$ cat config.mk
export PLATFORM = ihp-sg13g2
export DESIGN_NAME = flags_stack_unit_flat
export DESIGN_NICKNAME = d
export VERILOG_FILES = /design/src/rtl/flags_stack_unit_pkg.sv /design/src/rtl/flags_stack_unit_if.sv /design/src/rtl/flags_stack_unit_lifo.sv /design/src/rtl/flags_stack_unit.sv /design/src/flat_wrapper.sv
export SDC_FILE = /design/constraint.sdc
export NUM_CORES = 1
export LEC_CHECK = 0
export BUFFER_PORTS_ARGS = -buffer_cell sg13g2_buf_2
export CORE_MARGIN = 20
export CORE_UTILIZATION = 35
export CTS_CLUSTER_DIAMETER = 150
export DETAILED_ROUTE_END_ITERATION = 16
export PLACE_DENSITY_LB_ADDON = 0.15
export SLEW_MARGIN = 30
export SYNTH_ARGS = -nofsm -noshare
export SYNTH_HDL_FRONTEND = slang
export SYNTH_HIERARCHICAL = 1
export SYNTH_SLANG_ARGS = --single-unit
$ cat constraint.sdc
create_clock -name CLK -period 1.9 [get_ports CLK]
set_clock_uncertainty 0.15 [all_clocks]
set_input_delay 0.095 -clock CLK [delete_from_list [all_inputs] [get_ports CLK]]
set_output_delay 0.095 -clock CLK [all_outputs]
set_load 0.05 [all_outputs]
$ cat src/rtl/flags_stack_unit_pkg.sv
// Shared CPU definitions: architectural flag bit positions.
package cpu_pkg;
  localparam int FLAG_ZF        = 0;
  localparam int FLAG_NF        = 1;
  localparam int FLAG_OF        = 2;
  localparam int FLAG_CF        = 3;
  localparam int FLAG_MIN_WIDTH = 4;
endpackage

$ cat src/rtl/flags_stack_unit_if.sv
// Bus between the ALU/control side (master) and the flag unit (slave).
interface flags_stack_unit_if #(
  parameter int WIDTH = 4,
  parameter int DEPTH = 4
);
  localparam int CW = $clog2(DEPTH + 1);

  logic [WIDTH-1:0] FLAGS_IN;
  logic             FWE;
  logic [WIDTH-1:0] FMASK;
  logic             PUSH;
  logic             POP;
  logic             ERR_CLR;
  logic [WIDTH-1:0] FLAGS_OUT;
  logic             ZF, NF, OF, CF;
  logic [CW-1:0]    STK_CNT;
  logic             STK_FULL;
  logic             STK_EMPTY;
  logic             STK_ERR;

  modport master (
    output FLAGS_IN, FWE, FMASK, PUSH, POP, ERR_CLR,
    input  FLAGS_OUT, ZF, NF, OF, CF, STK_CNT, STK_FULL, STK_EMPTY, STK_ERR
  );

  modport slave (
    input  FLAGS_IN, FWE, FMASK, PUSH, POP, ERR_CLR,
    output FLAGS_OUT, ZF, NF, OF, CF, STK_CNT, STK_FULL, STK_EMPTY, STK_ERR
  );
endinterface

$ cat src/rtl/flags_stack_unit_lifo.sv
// Save stack for flag snapshots: storage, occupancy count, error pulse.
// Callers must not assert push and pop together; the top resolves that case.
module flag_stack_lifo #(
  parameter int WIDTH = 4,
  parameter int DEPTH = 4
) (
  input  logic                         clk,
  input  logic                         rst,
  input  logic                         push,
  input  logic                         pop,
  input  logic [WIDTH-1:0]             din,
  output logic [WIDTH-1:0]             dout,
  output logic [$clog2(DEPTH+1)-1:0]   cnt,
  output logic                         full,
  output logic                         empty,
  output logic                         err
);
  localparam int CW = $clog2(DEPTH + 1);
  localparam int AW = (DEPTH > 1) ? $clog2(DEPTH) : 1;

  logic [CW-1:0]    cnt_q, cnt_d;
  logic [CW-1:0]    rd_cnt;
  logic [AW-1:0]    wr_idx, rd_idx;
  logic             do_push, do_pop;
  logic [WIDTH-1:0] mem_q [DEPTH];

  assign full    = (cnt_q == CW'(DEPTH));
  assign empty   = (cnt_q == '0);
  assign do_push = push & ~full;
  assign do_pop  = pop & ~empty;
  assign err     = (push & full) | (pop & empty);
  assign rd_cnt  = cnt_q - CW'(1);
  assign wr_idx  = cnt_q[AW-1:0];
  assign rd_idx  = rd_cnt[AW-1:0];
  assign dout    = mem_q[rd_idx];
  assign cnt     = cnt_q;

  // Occupancy: saturating up/down count, never wraps.
  always_comb begin
    cnt_d = cnt_q;
    if (do_push)     cnt_d = cnt_q + CW'(1);
    else if (do_pop) cnt_d = rd_cnt;
  end

  // Count register; stack contents are don't-care after reset.
  always_ff @(posedge clk or posedge rst) begin
    if (rst) cnt_q <= '0;
    else     cnt_q <= cnt_d;
  end

  // Storage write at the current top-of-stack slot.
  always_ff @(posedge clk) begin
    if (do_push) mem_q[wr_idx] <= din;
  end
endmodule

$ cat src/rtl/flags_stack_unit.sv
// Live CPU status-flag register with masked update and interrupt save/restore.
module flags_stack_unit
  import cpu_pkg::*;
#(
  parameter int              WIDTH     = 4,
  parameter int              DEPTH     = 4,
  parameter logic [WIDTH-1:0] RESET_VAL = '0
) (
  input logic               CLK,
  input logic               RESET,
  flags_stack_unit_if.slave bus
);
  localparam int CW = $clog2(DEPTH + 1);

  logic [WIDTH-1:0] flags_q, flags_d;
  logic             err_q, err_d;
  logic             push_req, pop_req;
  logic [WIDTH-1:0] top_val;
  logic [CW-1:0]    cnt;
  logic             full, empty, err_pulse;
  logic             do_restore;

  // Simultaneous push and pop cancel out: stack untouched, no error.
  assign push_req   = bus.PUSH & ~bus.POP;
  assign pop_req    = bus.POP & ~bus.PUSH;
  assign do_restore = pop_req & ~empty;

  flag_stack_lifo #(.WIDTH(WIDTH), .DEPTH(DEPTH)) u_lifo (
    .clk   (CLK),
    .rst   (RESET),
    .push  (push_req),
    .pop   (pop_req),
    .din   (flags_q),
    .dout  (top_val),
    .cnt   (cnt),
    .full  (full),
    .empty (empty),
    .err   (err_pulse)
  );

  // Live flags: a successful restore wins over the ALU write; otherwise masked merge.
  always_comb begin
    flags_d = flags_q;
    if (do_restore)   flags_d = top_val;
    else if (bus.FWE) flags_d = (flags_q & ~bus.FMASK) | (bus.FLAGS_IN & bus.FMASK);
  end

  // Sticky stack error: a new error beats a same-cycle clear.
  always_comb begin
    err_d = err_q;
    if (err_pulse)        err_d = 1'b1;
    else if (bus.ERR_CLR) err_d = 1'b0;
  end

  // State registers.
  always_ff @(posedge CLK or posedge RESET) begin
    if (RESET) begin
      flags_q <= RESET_VAL;
      err_q   <= 1'b0;
    end else begin
      flags_q <= flags_d;
      err_q   <= err_d;
    end
  end

  assign bus.FLAGS_OUT = flags_q;
  assign bus.ZF        = flags_q[FLAG_ZF];
  assign bus.NF        = flags_q[FLAG_NF];
  assign bus.OF        = flags_q[FLAG_OF];
  assign bus.CF        = flags_q[FLAG_CF];
  assign bus.STK_CNT   = cnt;
  assign bus.STK_FULL  = full;
  assign bus.STK_EMPTY = empty;
  assign bus.STK_ERR   = err_q;
endmodule

$ cat src/flat_wrapper.sv
// flat-port wrapper written by rule: the top's interface ports become plain ports
module flags_stack_unit_flat import cpu_pkg::*;
#(
  parameter int              WIDTH     = 4,
  parameter int              DEPTH     = 4,
  parameter logic [WIDTH-1:0] RESET_VAL = '0
)
  (CLK, RESET, bus_FLAGS_IN, bus_FWE, bus_FMASK, bus_PUSH, bus_POP, bus_ERR_CLR, bus_FLAGS_OUT, bus_ZF, bus_NF, bus_OF, bus_CF, bus_STK_CNT, bus_STK_FULL, bus_STK_EMPTY, bus_STK_ERR);
  flags_stack_unit_if #(.WIDTH(WIDTH), .DEPTH(DEPTH)) bus_i ();
  input logic CLK;
  input logic RESET;
  input wire logic [$bits(bus_i.FLAGS_IN)-1:0] bus_FLAGS_IN;
  input wire logic [$bits(bus_i.FWE)-1:0] bus_FWE;
  input wire logic [$bits(bus_i.FMASK)-1:0] bus_FMASK;
  input wire logic [$bits(bus_i.PUSH)-1:0] bus_PUSH;
  input wire logic [$bits(bus_i.POP)-1:0] bus_POP;
  input wire logic [$bits(bus_i.ERR_CLR)-1:0] bus_ERR_CLR;
  output wire logic [$bits(bus_i.FLAGS_OUT)-1:0] bus_FLAGS_OUT;
  output wire logic [$bits(bus_i.ZF)-1:0] bus_ZF;
  output wire logic [$bits(bus_i.NF)-1:0] bus_NF;
  output wire logic [$bits(bus_i.OF)-1:0] bus_OF;
  output wire logic [$bits(bus_i.CF)-1:0] bus_CF;
  output wire logic [$bits(bus_i.STK_CNT)-1:0] bus_STK_CNT;
  output wire logic [$bits(bus_i.STK_FULL)-1:0] bus_STK_FULL;
  output wire logic [$bits(bus_i.STK_EMPTY)-1:0] bus_STK_EMPTY;
  output wire logic [$bits(bus_i.STK_ERR)-1:0] bus_STK_ERR;
  assign bus_i.FLAGS_IN = bus_FLAGS_IN;
  assign bus_i.FWE = bus_FWE;
  assign bus_i.FMASK = bus_FMASK;
  assign bus_i.PUSH = bus_PUSH;
  assign bus_i.POP = bus_POP;
  assign bus_i.ERR_CLR = bus_ERR_CLR;
  assign bus_FLAGS_OUT = bus_i.FLAGS_OUT;
  assign bus_ZF = bus_i.ZF;
  assign bus_NF = bus_i.NF;
  assign bus_OF = bus_i.OF;
  assign bus_CF = bus_i.CF;
  assign bus_STK_CNT = bus_i.STK_CNT;
  assign bus_STK_FULL = bus_i.STK_FULL;
  assign bus_STK_EMPTY = bus_i.STK_EMPTY;
  assign bus_STK_ERR = bus_i.STK_ERR;
  flags_stack_unit #(.WIDTH(WIDTH), .DEPTH(DEPTH), .RESET_VAL(RESET_VAL)) u_core (.CLK(CLK), .RESET(RESET), .bus(bus_i));
endmodule
==> results of run 1 <==
==> worst max-delay path by stage <==
stage                                     from                   endpoint  slack (ps)  depth (start not counted)
after floorplan           u_core/u_lifo/cnt[2]  u_core/u_lifo/mem_q[0][0]         580                          3
after global placement    u_core/u_lifo/cnt[0]  u_core/u_lifo/mem_q[3][0]         660                          3
after detailed placement  u_core/u_lifo/cnt[0]  u_core/u_lifo/mem_q[3][3]         620                          3
after CTS                 u_core/u_lifo/cnt[0]               bus_STK_FULL         530                          4
after global routing      u_core/u_lifo/cnt[0]               bus_STK_FULL         450                          4
final                     u_core/u_lifo/cnt[0]               bus_STK_FULL         550                          4
==> per-layer routing <==
layer   up-vias  wire length (µm)
Metal5        -                 0
Metal4        0                 7
Metal3        4              1720
Metal2      355              1960
Metal1      437                 -
==> registers in the layout (all words and copies together), names as in the netlist <==
register              flops
u_core/bus.STK_ERR        1
u_core/u_lifo/cnt         3
u_core/bus.FLAGS_OUT      4
u_core/u_lifo/mem_q      16
==> cells by family after synthesis <==
family / Yosys count
AO/OA/AOI/OAI: 4
flip-flops: 24
buffers and inverters: 12
other: 1
AND/OR/NAND/NOR: 25
multiplexers: 29
XOR/XNOR: 2
==> cell type report <==
type	count	area [µm²]	share of cell area, %
Timing Repair Buffer	33	298	11.4
Multi-Input combinational cell	60	918	35.2
Sequential cell	24	1180	45.1
Tie cell	16	116	4.45
Clock buffer	5	72.6	2.78
Inverter	5	27.2	1.04
==> metrics by stage <==
| stage | cell area, µm² | instances | utilization (%) |
|---|---|---|---|
| 6_report | 2610 | 143 | 43.3 |
| 5_1_grt | 2610 | 143 | 43.3 |
| 4_1_cts | 2610 | 143 | 43.3 |
| 3_5_place_dp | 2520 | 137 | 41.8 |
| 3_3_place_gp | 2520 | 137 | 41.8 |
| 2_1_floorplan | 2340 | 112 | - |
==> where the power goes <==
| group | switching (mW) | internal (mW) |
|---|---|---|
| clock network | 0.103 | 0.0970 |
| registers | 0.124 | 0.997 |
| logic | 0.394 | 0.356 |
==> synth_stat cells (2+ instances only) <==
cell type	n	share of area [%]
nand2_1	6	2.0
nor2b_2	2	1.1
a21oi_1	2	0.81
nand3_1	2	0.81
inv_1	5	1.2
nor2_1	3	0.98
buf_1	4	1.3
dfrbpq_1	24	53
mux2_1	25	20
mux4_1	4	6.8
nand2b_1	2	0.81
buf_4	2	1.3
xnor2_1	2	1.3
and2_1	3	1.2
==> critical path, cell delays in order, from the launching register on <==
cell,delay [ps]
dfrbpq_1,260
buf_1,260
nor2_1,160
and2_1,110
buf_2,130
==> flow_metrics.py, run 1 <==
metrics = {
    "outcome": {
        "outcome": "complete, no violations",
    },
    "floorplan": {
        "die_h_um": 120,
        "die-area_um2": 14400,
        "core_um2": 6020,
        "tap_cells": 0,
        "top_level_ports": 28,
        "floorplan.initialDensity_pct": 37.0,
        "die_width_um": 120,
        "rows": 20,
    },
    "logic_synthesis": {
        "seq_area_frac_synth_pct": 52.7,
        "synth_comb_area_leader": "multiplexers",
        "syn_inst": 97,
        "synth_seq_cells": 24,
        "yosys_warnings": 5,
        "synth-simple-area-share_pct": 10.7,
        "synth-compound-area-share_pct": 2.03,
        "synth_cell_types": 25,
        "synth_xor_area_share_pct": 1.30,
        "synth_ff_type": "dfrbpq_1",
        "syn-cell-area_um2": 2230,
        "avgSynthCellArea_um2": 23.0,
        "muxShareOfSynthArea_pct": 27.2,
    },
    "power_and_ir_drop": {
        "power.total_mw": 2.07,
        "powerDensity_nw_per_um2": 795,
        "ir_drop_mv": 5.50,
        "leakage_nw": 226,
    },
    "sta": {
        "fin_setup_tns_ps": 0,
        "fin_ws_ps": 545,
        "setup_violations": 0,
        "maxSlewHeadroom_pct": 88.5,
        "timing.final.crit_share_pct": 71.3,
        "tightestPinTransition_ps": 289,
        "drv_fanout": 0,
        "rsz0062_at_grt": "false",
        "period_minus_slack_ps": 1350,
        "whs_ps": 25.5,
        "fmax_mhz": 738,
        "final_hold_viol_count": 0,
        "drv_slew": 0,
    },
    "clock_tree": {
        "cts-buffers-inserted": 5,
        "cts_root_buf": "buf_4",
        "cts_tree": "built",
        "clk_pin_slew_worst_paths_ps": 40,
        "h-tree-depth": 2,
        "cts_max_path_buffers": 2,
        "cts_setup_buffers": 0,
        "clk_latency_ps": 190,
        "holdBufCountCts": 1,
        "cts_resized": 0,
        "cts_sinks": 24,
    },
    "grt": {
        "grt_antenna_before_repair": 0,
        "use_metal4_pct": 0,
        "metal2_usage_pct": 9.38,
        "busiest_layer": "Metal2",
        "grt_pass1_vias": 885,
        "grt_usage_pct": 3.80,
        "grt_overflow_total": 0,
        "grtUsagemetal3_pct": 6.23,
        "grt_pass1_wl_mm": 5.81,
        "grt_max_degree": 9,
    },
    "layout": {
        "drive_gt1_share_pct": 25.2,
        "num-fill-cells": 368,
        "num_antenna_cells": 0,
        "area_growth_syn_to_layout_pct": 16.8,
        "fin_nets": 159,
        "most-common-layout-cells": "27 x buf_2, 25 x mux2_1, 24 x dfrbpq_1",
        "layout_commonest_cell": "buf_2",
    },
    "detailed_routing": {
        "drtIter0Drc": 19,
        "vias": 796,
        "drt-total-wl_mm": 3.69,
        "drt_first_pass_iters": 4,
        "ant_nets": 0,
        "via_per_inst": 5.57,
        "drc": 0,
        "wl_per_cell_um": 25.8,
    },
    "critical_path": {
        "startpoint_type": "flop",
        "crit_fanout": 8,
        "reg2reg_slack_ps": 610,
        "rr_worst_depth": 3,
        "critPathKind": "reg2out",
        "cp-end-kind": "primary output",
        "arrival_ps": 1110,
        "worstPathRequired_ps": 1650,
        "r2r-end": "u_core/u_lifo/mem_q[3][3]",
        "r2r-start": "u_core/u_lifo/cnt[0]",
    },
    "hold_path": {
        "hold_path.class": "in2async",
    },
    "flow_run": {
        "maxCapViolations": 0,
    },
    "placement": {
        "gp_congestion": 0.479,
        "dp_hpwl_mm": 2.90,
        "portBuffers": 27,
        "dp_worst_setup_slack_ps": 624,
    },
}
Power figures use the tool's default switching activity.
==> run 2: changes to the inputs <==
Clock period 1.9 ns to 1.2 ns, I/O delays scaled along.
==> run 2 against run 1 <==
- clock-buffer cell count grew 3
- non-clock buffer count rose by 6
- clock power rose by 76%
- worst setup slack worse by 420 ps
- routed wire length grew 7.4%
- critical path depth stayed put
- largest power group unchanged
- combinational power is 65% higher
- sequential share of layout area down 1.6 points
==> flow_metrics.py, run 2 (synthesized netlist as in run 1, its figures left out) <==
metrics = {
    "detailed_routing": {
        "vias": 806,
        "drtIter0Drc": 37,
        "drt_first_pass_iters": 4,
        "wl_metal4_um": 62,
        "drc": 0,
        "drt-total-wl_mm": 3.96,
        "ant_nets": 0,
        "wl_per_cell_um": 26.1,
        "wl_metal2_mm": 2.03,
        "via_per_inst": 5.30,
        "route.metal3.wl_mm": 1.87,
    },
    "layout": {
        "area_growth_syn_to_layout_pct": 21.8,
        "num_antenna_cells": 0,
        "top_register": "u_core/u_lifo/mem_q",
        "num-fill-cells": 371,
        "layout_commonest_cell": "buf_2",
        "most-common-layout-cells": "28 x buf_2, 25 x mux2_1, 21 x dfrbpq_1",
        "fin_nets": 165,
        "fin_util_pct": 45.1,
        "drive_gt1_share_pct": 27.6,
        "largest_register_ffs": 16,
    },
    "sta": {
        "setup_violations": 0,
        "final_hold_viol_count": 0,
        "drv_fanout": 0,
        "timing.final.crit_share_pct": 89.4,
        "maxSlewHeadroom_pct": 93.4,
        "drv_slew": 0,
        "period_minus_slack_ps": 1070,
        "tightestPinTransition_ps": 166,
        "fin_ws_ps": 127,
        "rsz0062_at_grt": "false",
        "fmax_mhz": 932,
    },
    "critical_path": {
        "worst-path-stages": 4,
        "slowest_delay_ps": 230,
        "path_buf_inv": 2,
        "cp-end-kind": "primary output",
        "r2r-end": "u_core/u_lifo/mem_q[1][3]",
        "arrival_ps": 860,
        "critPathKind": "reg2out",
        "rr_worst_depth": 4,
        "reg2reg_slack_ps": 190,
        "startpoint_type": "flop",
        "cpLargestDelayFamily": "buffers and inverters",
        "r2r-start": "u_core/u_lifo/cnt[0]",
        "worstPathRequired_ps": 990,
        "crit_fanout": 7,
        "cp_slowest_cell": "dfrbpq_2",
        "path_cells": "buf_8 > nor2_2 > and2_1 > buf_2",
    },
    "power_and_ir_drop": {
        "power.total_mw": 3.39,
        "leakage_nw": 219,
        "ir_drop_mv": 5.10,
        "clockPowerShare_pct": 10.4,
        "p_int_mw": 2.37,
        "powerDensity_nw_per_um2": 1250,
        "swShare_pct": 29.9,
        "p_comb_share_pct": 36.5,
        "pwr-share-seq_pct": 53.1,
        "p_switching_mw": 1.01,
    },
    "grt": {
        "grt_pass1_wl_mm": 6.13,
        "grt_max_degree": 9,
        "grt_pass1_vias": 878,
        "grt_antenna_before_repair": 0,
        "grt_overflow_total": 0,
        "grt_usage_pct": 4.10,
    },
    "clock_tree": {
        "h-tree-depth": 2,
        "cts-buffers-inserted": 5,
        "cts_max_path_buffers": 2,
        "cts_tree": "built",
        "clk_pin_slew_worst_paths_ps": 50,
        "cts_setup_buffers": 0,
        "clk_latency_ps": 190,
        "cts_sinks": 24,
        "cts_root_buf": "buf_4",
    },
    "floorplan": {
        "die_width_um": 120,
        "rows": 20,
        "die-area_um2": 14400,
        "floorplan.initialDensity_pct": 37.0,
        "core_um2": 6020,
        "tap_cells": 0,
        "top_level_ports": 28,
        "die_h_um": 120,
    },
    "placement": {
        "portBuffers": 27,
        "dp_worst_setup_slack_ps": 75.6,
        "gp_congestion": 0.492,
        "dp_hpwl_mm": 3.11,
    },
    "flow_run": {
        "maxCapViolations": 0,
    },
    "hold_path": {
        "hold_path.class": "in2reg",
        "hp-start": "bus_FLAGS_IN[0]",
        "min_to": "u_core/bus.FLAGS_OUT[0]",
        "hold_depth": 3,
    },
    "outcome": {
        "outcome": "complete, no violations",
    },
}
[run 2: cell count changes in the layout (fill, tap and decap cells not counted), sizes merged]
cell	delta
buf	+7
dlygate4sd3	+2
[run 2: final cells by class]
cell class,count,area [µm²],share of cell area [%]
inverter,5,27.2,1.00
sequential,24,1180,43.5
timing repair buffer,39,377,13.9
tie,16,116,4.27
clock buffer,8,94.3,3.47
multi-input combinational,60,922,33.9
[run 2: metrics by stage]
stage / cell area (µm²) / cells / setup TNS [ps] / hold slack, ps
6_report: 2720 / 152 / 0 / 8.87
5_1_grt: 2720 / 152 / 0 / 1.63
4_1_cts: 2710 / 152 / 0 / 7.84
3_5_place_dp: 2570 / 141 / 0 / 120
3_3_place_gp: 2570 / 141 / 0 / 118
2_1_floorplan: 2350 / 112 / -37.3 / 57.5
[run 2: power by group through the flow]
stage	logic [mW]	registers (mW)	clock network, mW
after CTS	1.25	1.81	0.369
after floorplan	0.795	1.93	0
final	1.24	1.80	0.352
after detailed placement	1.24	1.83	0
after global routing	1.31	1.84	0.404
after global placement	1.24	1.82	0
[run 2: tightest hold or removal path: cells and delay by family]
| kind | cells | cell delay, ps |
|---|---|---|
| muxes | 2 | 180 |
| buffers and inverters | 1 | 50 |
[run 2: worst max path at each step]
stage | slack, ps | from | end
2_1_floorplan | -9 | u_core/u_lifo/cnt[1] | u_core/u_lifo/mem_q[0][0]
6_report | 130 | u_core/u_lifo/cnt[0] | bus_STK_FULL
5_1_grt | 50 | u_core/u_lifo/cnt[0] | bus_STK_FULL
4_1_cts | 30 | u_core/u_lifo/cnt[0] | bus_STK_FULL
3_5_place_dp | 80 | bus_PUSH | u_core/u_lifo/mem_q[0][3]
3_3_place_gp | 80 | bus_PUSH | u_core/u_lifo/mem_q[0][1]
[run 2: per-layer routing]
layer | vias up | part of all wire [%] | global-route usage (%)
Metal1 | 457 | - | -
Metal2 | 340 | 51 | 10.2
Metal3 | 9 | 47 | 6.53
Metal4 | 0 | 1.6 | 0.202
Metal5 | - | 0 | 0
[run 2: what timing repair did]
item                                    in CTS  in global routing
endpoints found under the hold margin        5                  0
resized for setup                            0                  1
endpoints found under the setup margin       0                  1
hold buffers                                 3                  0
==> run 3: changes to the inputs <==
Settings changed: ABC_AREA from default to 1.
==> run 3 against run 2 <==
- die area is 1.5% higher
- critical path depth is 2 higher
- clock power is 3% higher
- register-to-register slack worse by 50 ps
- sequential share of layout area is 2.1 points lower
- hold slack better by 12 ps
- via count is 42% higher
- clock-buffer cell count stayed put
==> flow_metrics.py, run 3 <==
metrics = {
    "outcome": {
        "outcome": "complete, no violations",
    },
    "logic_synthesis": {
        "yosys.area.top_type": "dfrbpq_1",
        "syn_inst": 154,
        "yosys_warnings": 5,
        "synth.area.top_cells": "dfrbpq_1 52%, nand2_1 14%, o21ai_1 7.2%",
        "synth_top_area_share_pct": 51.6,
        "seq_area_frac_synth_pct": 51.6,
        "syn-cell-area_um2": 2280,
        "synth_cell_types": 20,
        "synth_ff_type": "dfrbpq_1",
        "synth_seq_cells": 24,
        "ys_top_cells_by_count": "45 x nand2_1, 24 x dfrbpq_1, 18 x o21ai_1, 11 x inv_1, 9 x nand3_1",
        "avgSynthCellArea_um2": 14.8,
        "synth_most_common_cell": "nand2_1",
    },
    "hold_path": {
        "hold_path.class": "in2reg",
    },
    "placement": {
        "dp.cells": 194,
        "dpl-instance-area_um2": 2620,
        "dp_hpwl_mm": 3.48,
        "gp_congestion": 0.453,
        "dp_worst_setup_slack_ps": 115,
        "portBuffers": 27,
    },
    "power_and_ir_drop": {
        "ir_drop_mv": 11.9,
        "power.total_mw": 3.42,
        "powerDensity_nw_per_um2": 1200,
        "leakage_nw": 211,
    },
    "sta": {
        "whs_ps": 20.8,
        "drv_fanout": 0,
        "fin_ws_ps": 80.2,
        "drv_slew": 0,
        "final_hold_viol_count": 0,
        "setup_violations": 0,
        "maxSlewHeadroom_pct": 92.9,
        "rsz0062_at_grt": "false",
        "fmax_mhz": 893,
        "timing.final.crit_share_pct": 93.3,
        "tightestPinTransition_ps": 179,
        "fin_setup_tns_ps": 0,
        "period_minus_slack_ps": 1120,
    },
    "critical_path": {
        "crit_fanout": 2,
        "startpoint_type": "input port",
        "worstPathRequired_ps": 1130,
        "slowest_delay_ps": 380,
        "critPathKind": "in2reg",
        "cp-end-kind": "flop",
        "path_cells": "dlygate4sd3_1 > buf_2 > nand3_1 > dlygate4sd3_1 > nor2b_1 > nor2b_2",
        "cpMostUsedCell": "dlygate4sd3_1",
        "cpLargestDelayFamily": "buffers and inverters",
        "path_buf_inv": 3,
        "arrival_ps": 1050,
        "cp_slowest_cell": "dlygate4sd3_1",
    },
    "grt": {
        "grt_pass1_vias": 1165,
        "grt_overflow_total": 0,
        "grt_max_degree": 9,
        "grt_antenna_before_repair": 0,
        "grt_pass1_wl_mm": 6.98,
        "grt_usage_pct": 4.36,
    },
    "floorplan": {
        "top_level_ports": 28,
        "floorplan.initialDensity_pct": 37.6,
        "core_um2": 6060,
        "tap_cells": 0,
        "die-area_um2": 14600,
        "die_width_um": 121,
        "rows": 20,
        "die_h_um": 121,
    },
    "detailed_routing": {
        "ant_nets": 0,
        "drt-total-wl_mm": 4.44,
        "wl_per_cell_um": 21.1,
        "drt_first_pass_iters": 4,
        "vias": 1147,
        "via_per_inst": 5.46,
        "drc": 0,
        "drtIter0Drc": 50,
    },
    "layout": {
        "fin_nets": 223,
        "layout_commonest_cell": "nand2_1",
        "num_antenna_cells": 0,
        "fin_cells": 210,
        "stdcell_area_um2": 2850,
        "most-common-layout-cells": "45 x nand2_1, 28 x buf_2, 22 x dfrbpq_1",
        "drive_gt1_share_pct": 26.7,
        "fin_util_pct": 47.0,
        "area_growth_syn_to_layout_pct": 24.9,
        "largest_register_ffs": 16,
        "top_register": "u_core/u_lifo/mem_q",
    },
    "clock_tree": {
        "cts_max_path_buffers": 2,
        "cts_root_buf": "buf_4",
        "cts_setup_buffers": 0,
        "holdBufCountCts": 8,
        "cts_tree": "built",
        "clk_latency_ps": 190,
        "cts_sinks": 24,
        "clk_pin_slew_worst_paths_ps": 50,
        "h-tree-depth": 2,
        "cts_resized": 0,
        "cts-buffers-inserted": 5,
    },
    "flow_run": {
        "maxCapViolations": 0,
    },
}
==> run 3: changes by cell type after synthesis, sizes merged, moves of 6 or more <==
cell,previous run,this run
nand3,2,9
o21ai,0,18
nand2,7,53
inv,5,16
a22oi,0,6
nor2b,3,9
mux2,25,0
==> run 3: power by group <==
group | total (mW) | internal, mW | switching (mW)
clock | 0.363 | 0.182 | 0.181
sequential | 1.76 | 1.60 | 0.165
combinational | 1.29 | 0.442 | 0.850
==> run 3: cell type report <==
cell class / count / area (µm²)
Tie cell: 16 / 116
Multi-Input combinational cell: 108 / 956
Fill cell: 381 / 3210
Sequential cell: 24 / 1180
Clock buffer: 8 / 94.3
Inverter: 16 / 103
Timing Repair Buffer: 38 / 399
==> run 3: layer usage <==
layer	routed length, µm	track usage, %
Metal5	0	0
Metal4	60	0
Metal3	1810	6.23
Metal2	2570	11.9
==> run 3: logic make-up (layout without fill, tap and decap cells) <==
kind of cell	Yosys count	in the layout	share of synthesized area (%)
other	1	16	0.318
buffers and inverters	21	62	6.21
DFF	24	24	51.6
AOI/OAI and AO/OA	25	25	10.6
and+or+nand+nor	82	82	30.7
xor gates and xnor gates	1	1	0.636
==> run 3: path summary, 6_finish.rpt <==
kind / start / end / slack [ps] / cells after the start
hold / removal: bus_FLAGS_IN[0] / u_core/bus.FLAGS_OUT[0] / 20 / 4
setup / recovery: bus_FMASK[3] / u_core/bus.FLAGS_OUT[3] / 80 / 6
hold reg to reg: u_core/u_lifo/mem_q[2][3] / u_core/u_lifo/mem_q[2][3] / 150 / 2
min in group asynchronous: RESET / u_core/u_lifo/cnt[1] / 360 / 3
max in group asynchronous: RESET / u_core/bus.FLAGS_OUT[3] / 470 / 3
setup reg to reg: u_core/u_lifo/cnt[1] / u_core/u_lifo/cnt[2] / 140 / 8
==> run 3: tightest hold or removal path: stages <==
cell and delay, ps:
buf_2 60, nand3_1 40, nor2b_1 130, nor2b_2 40
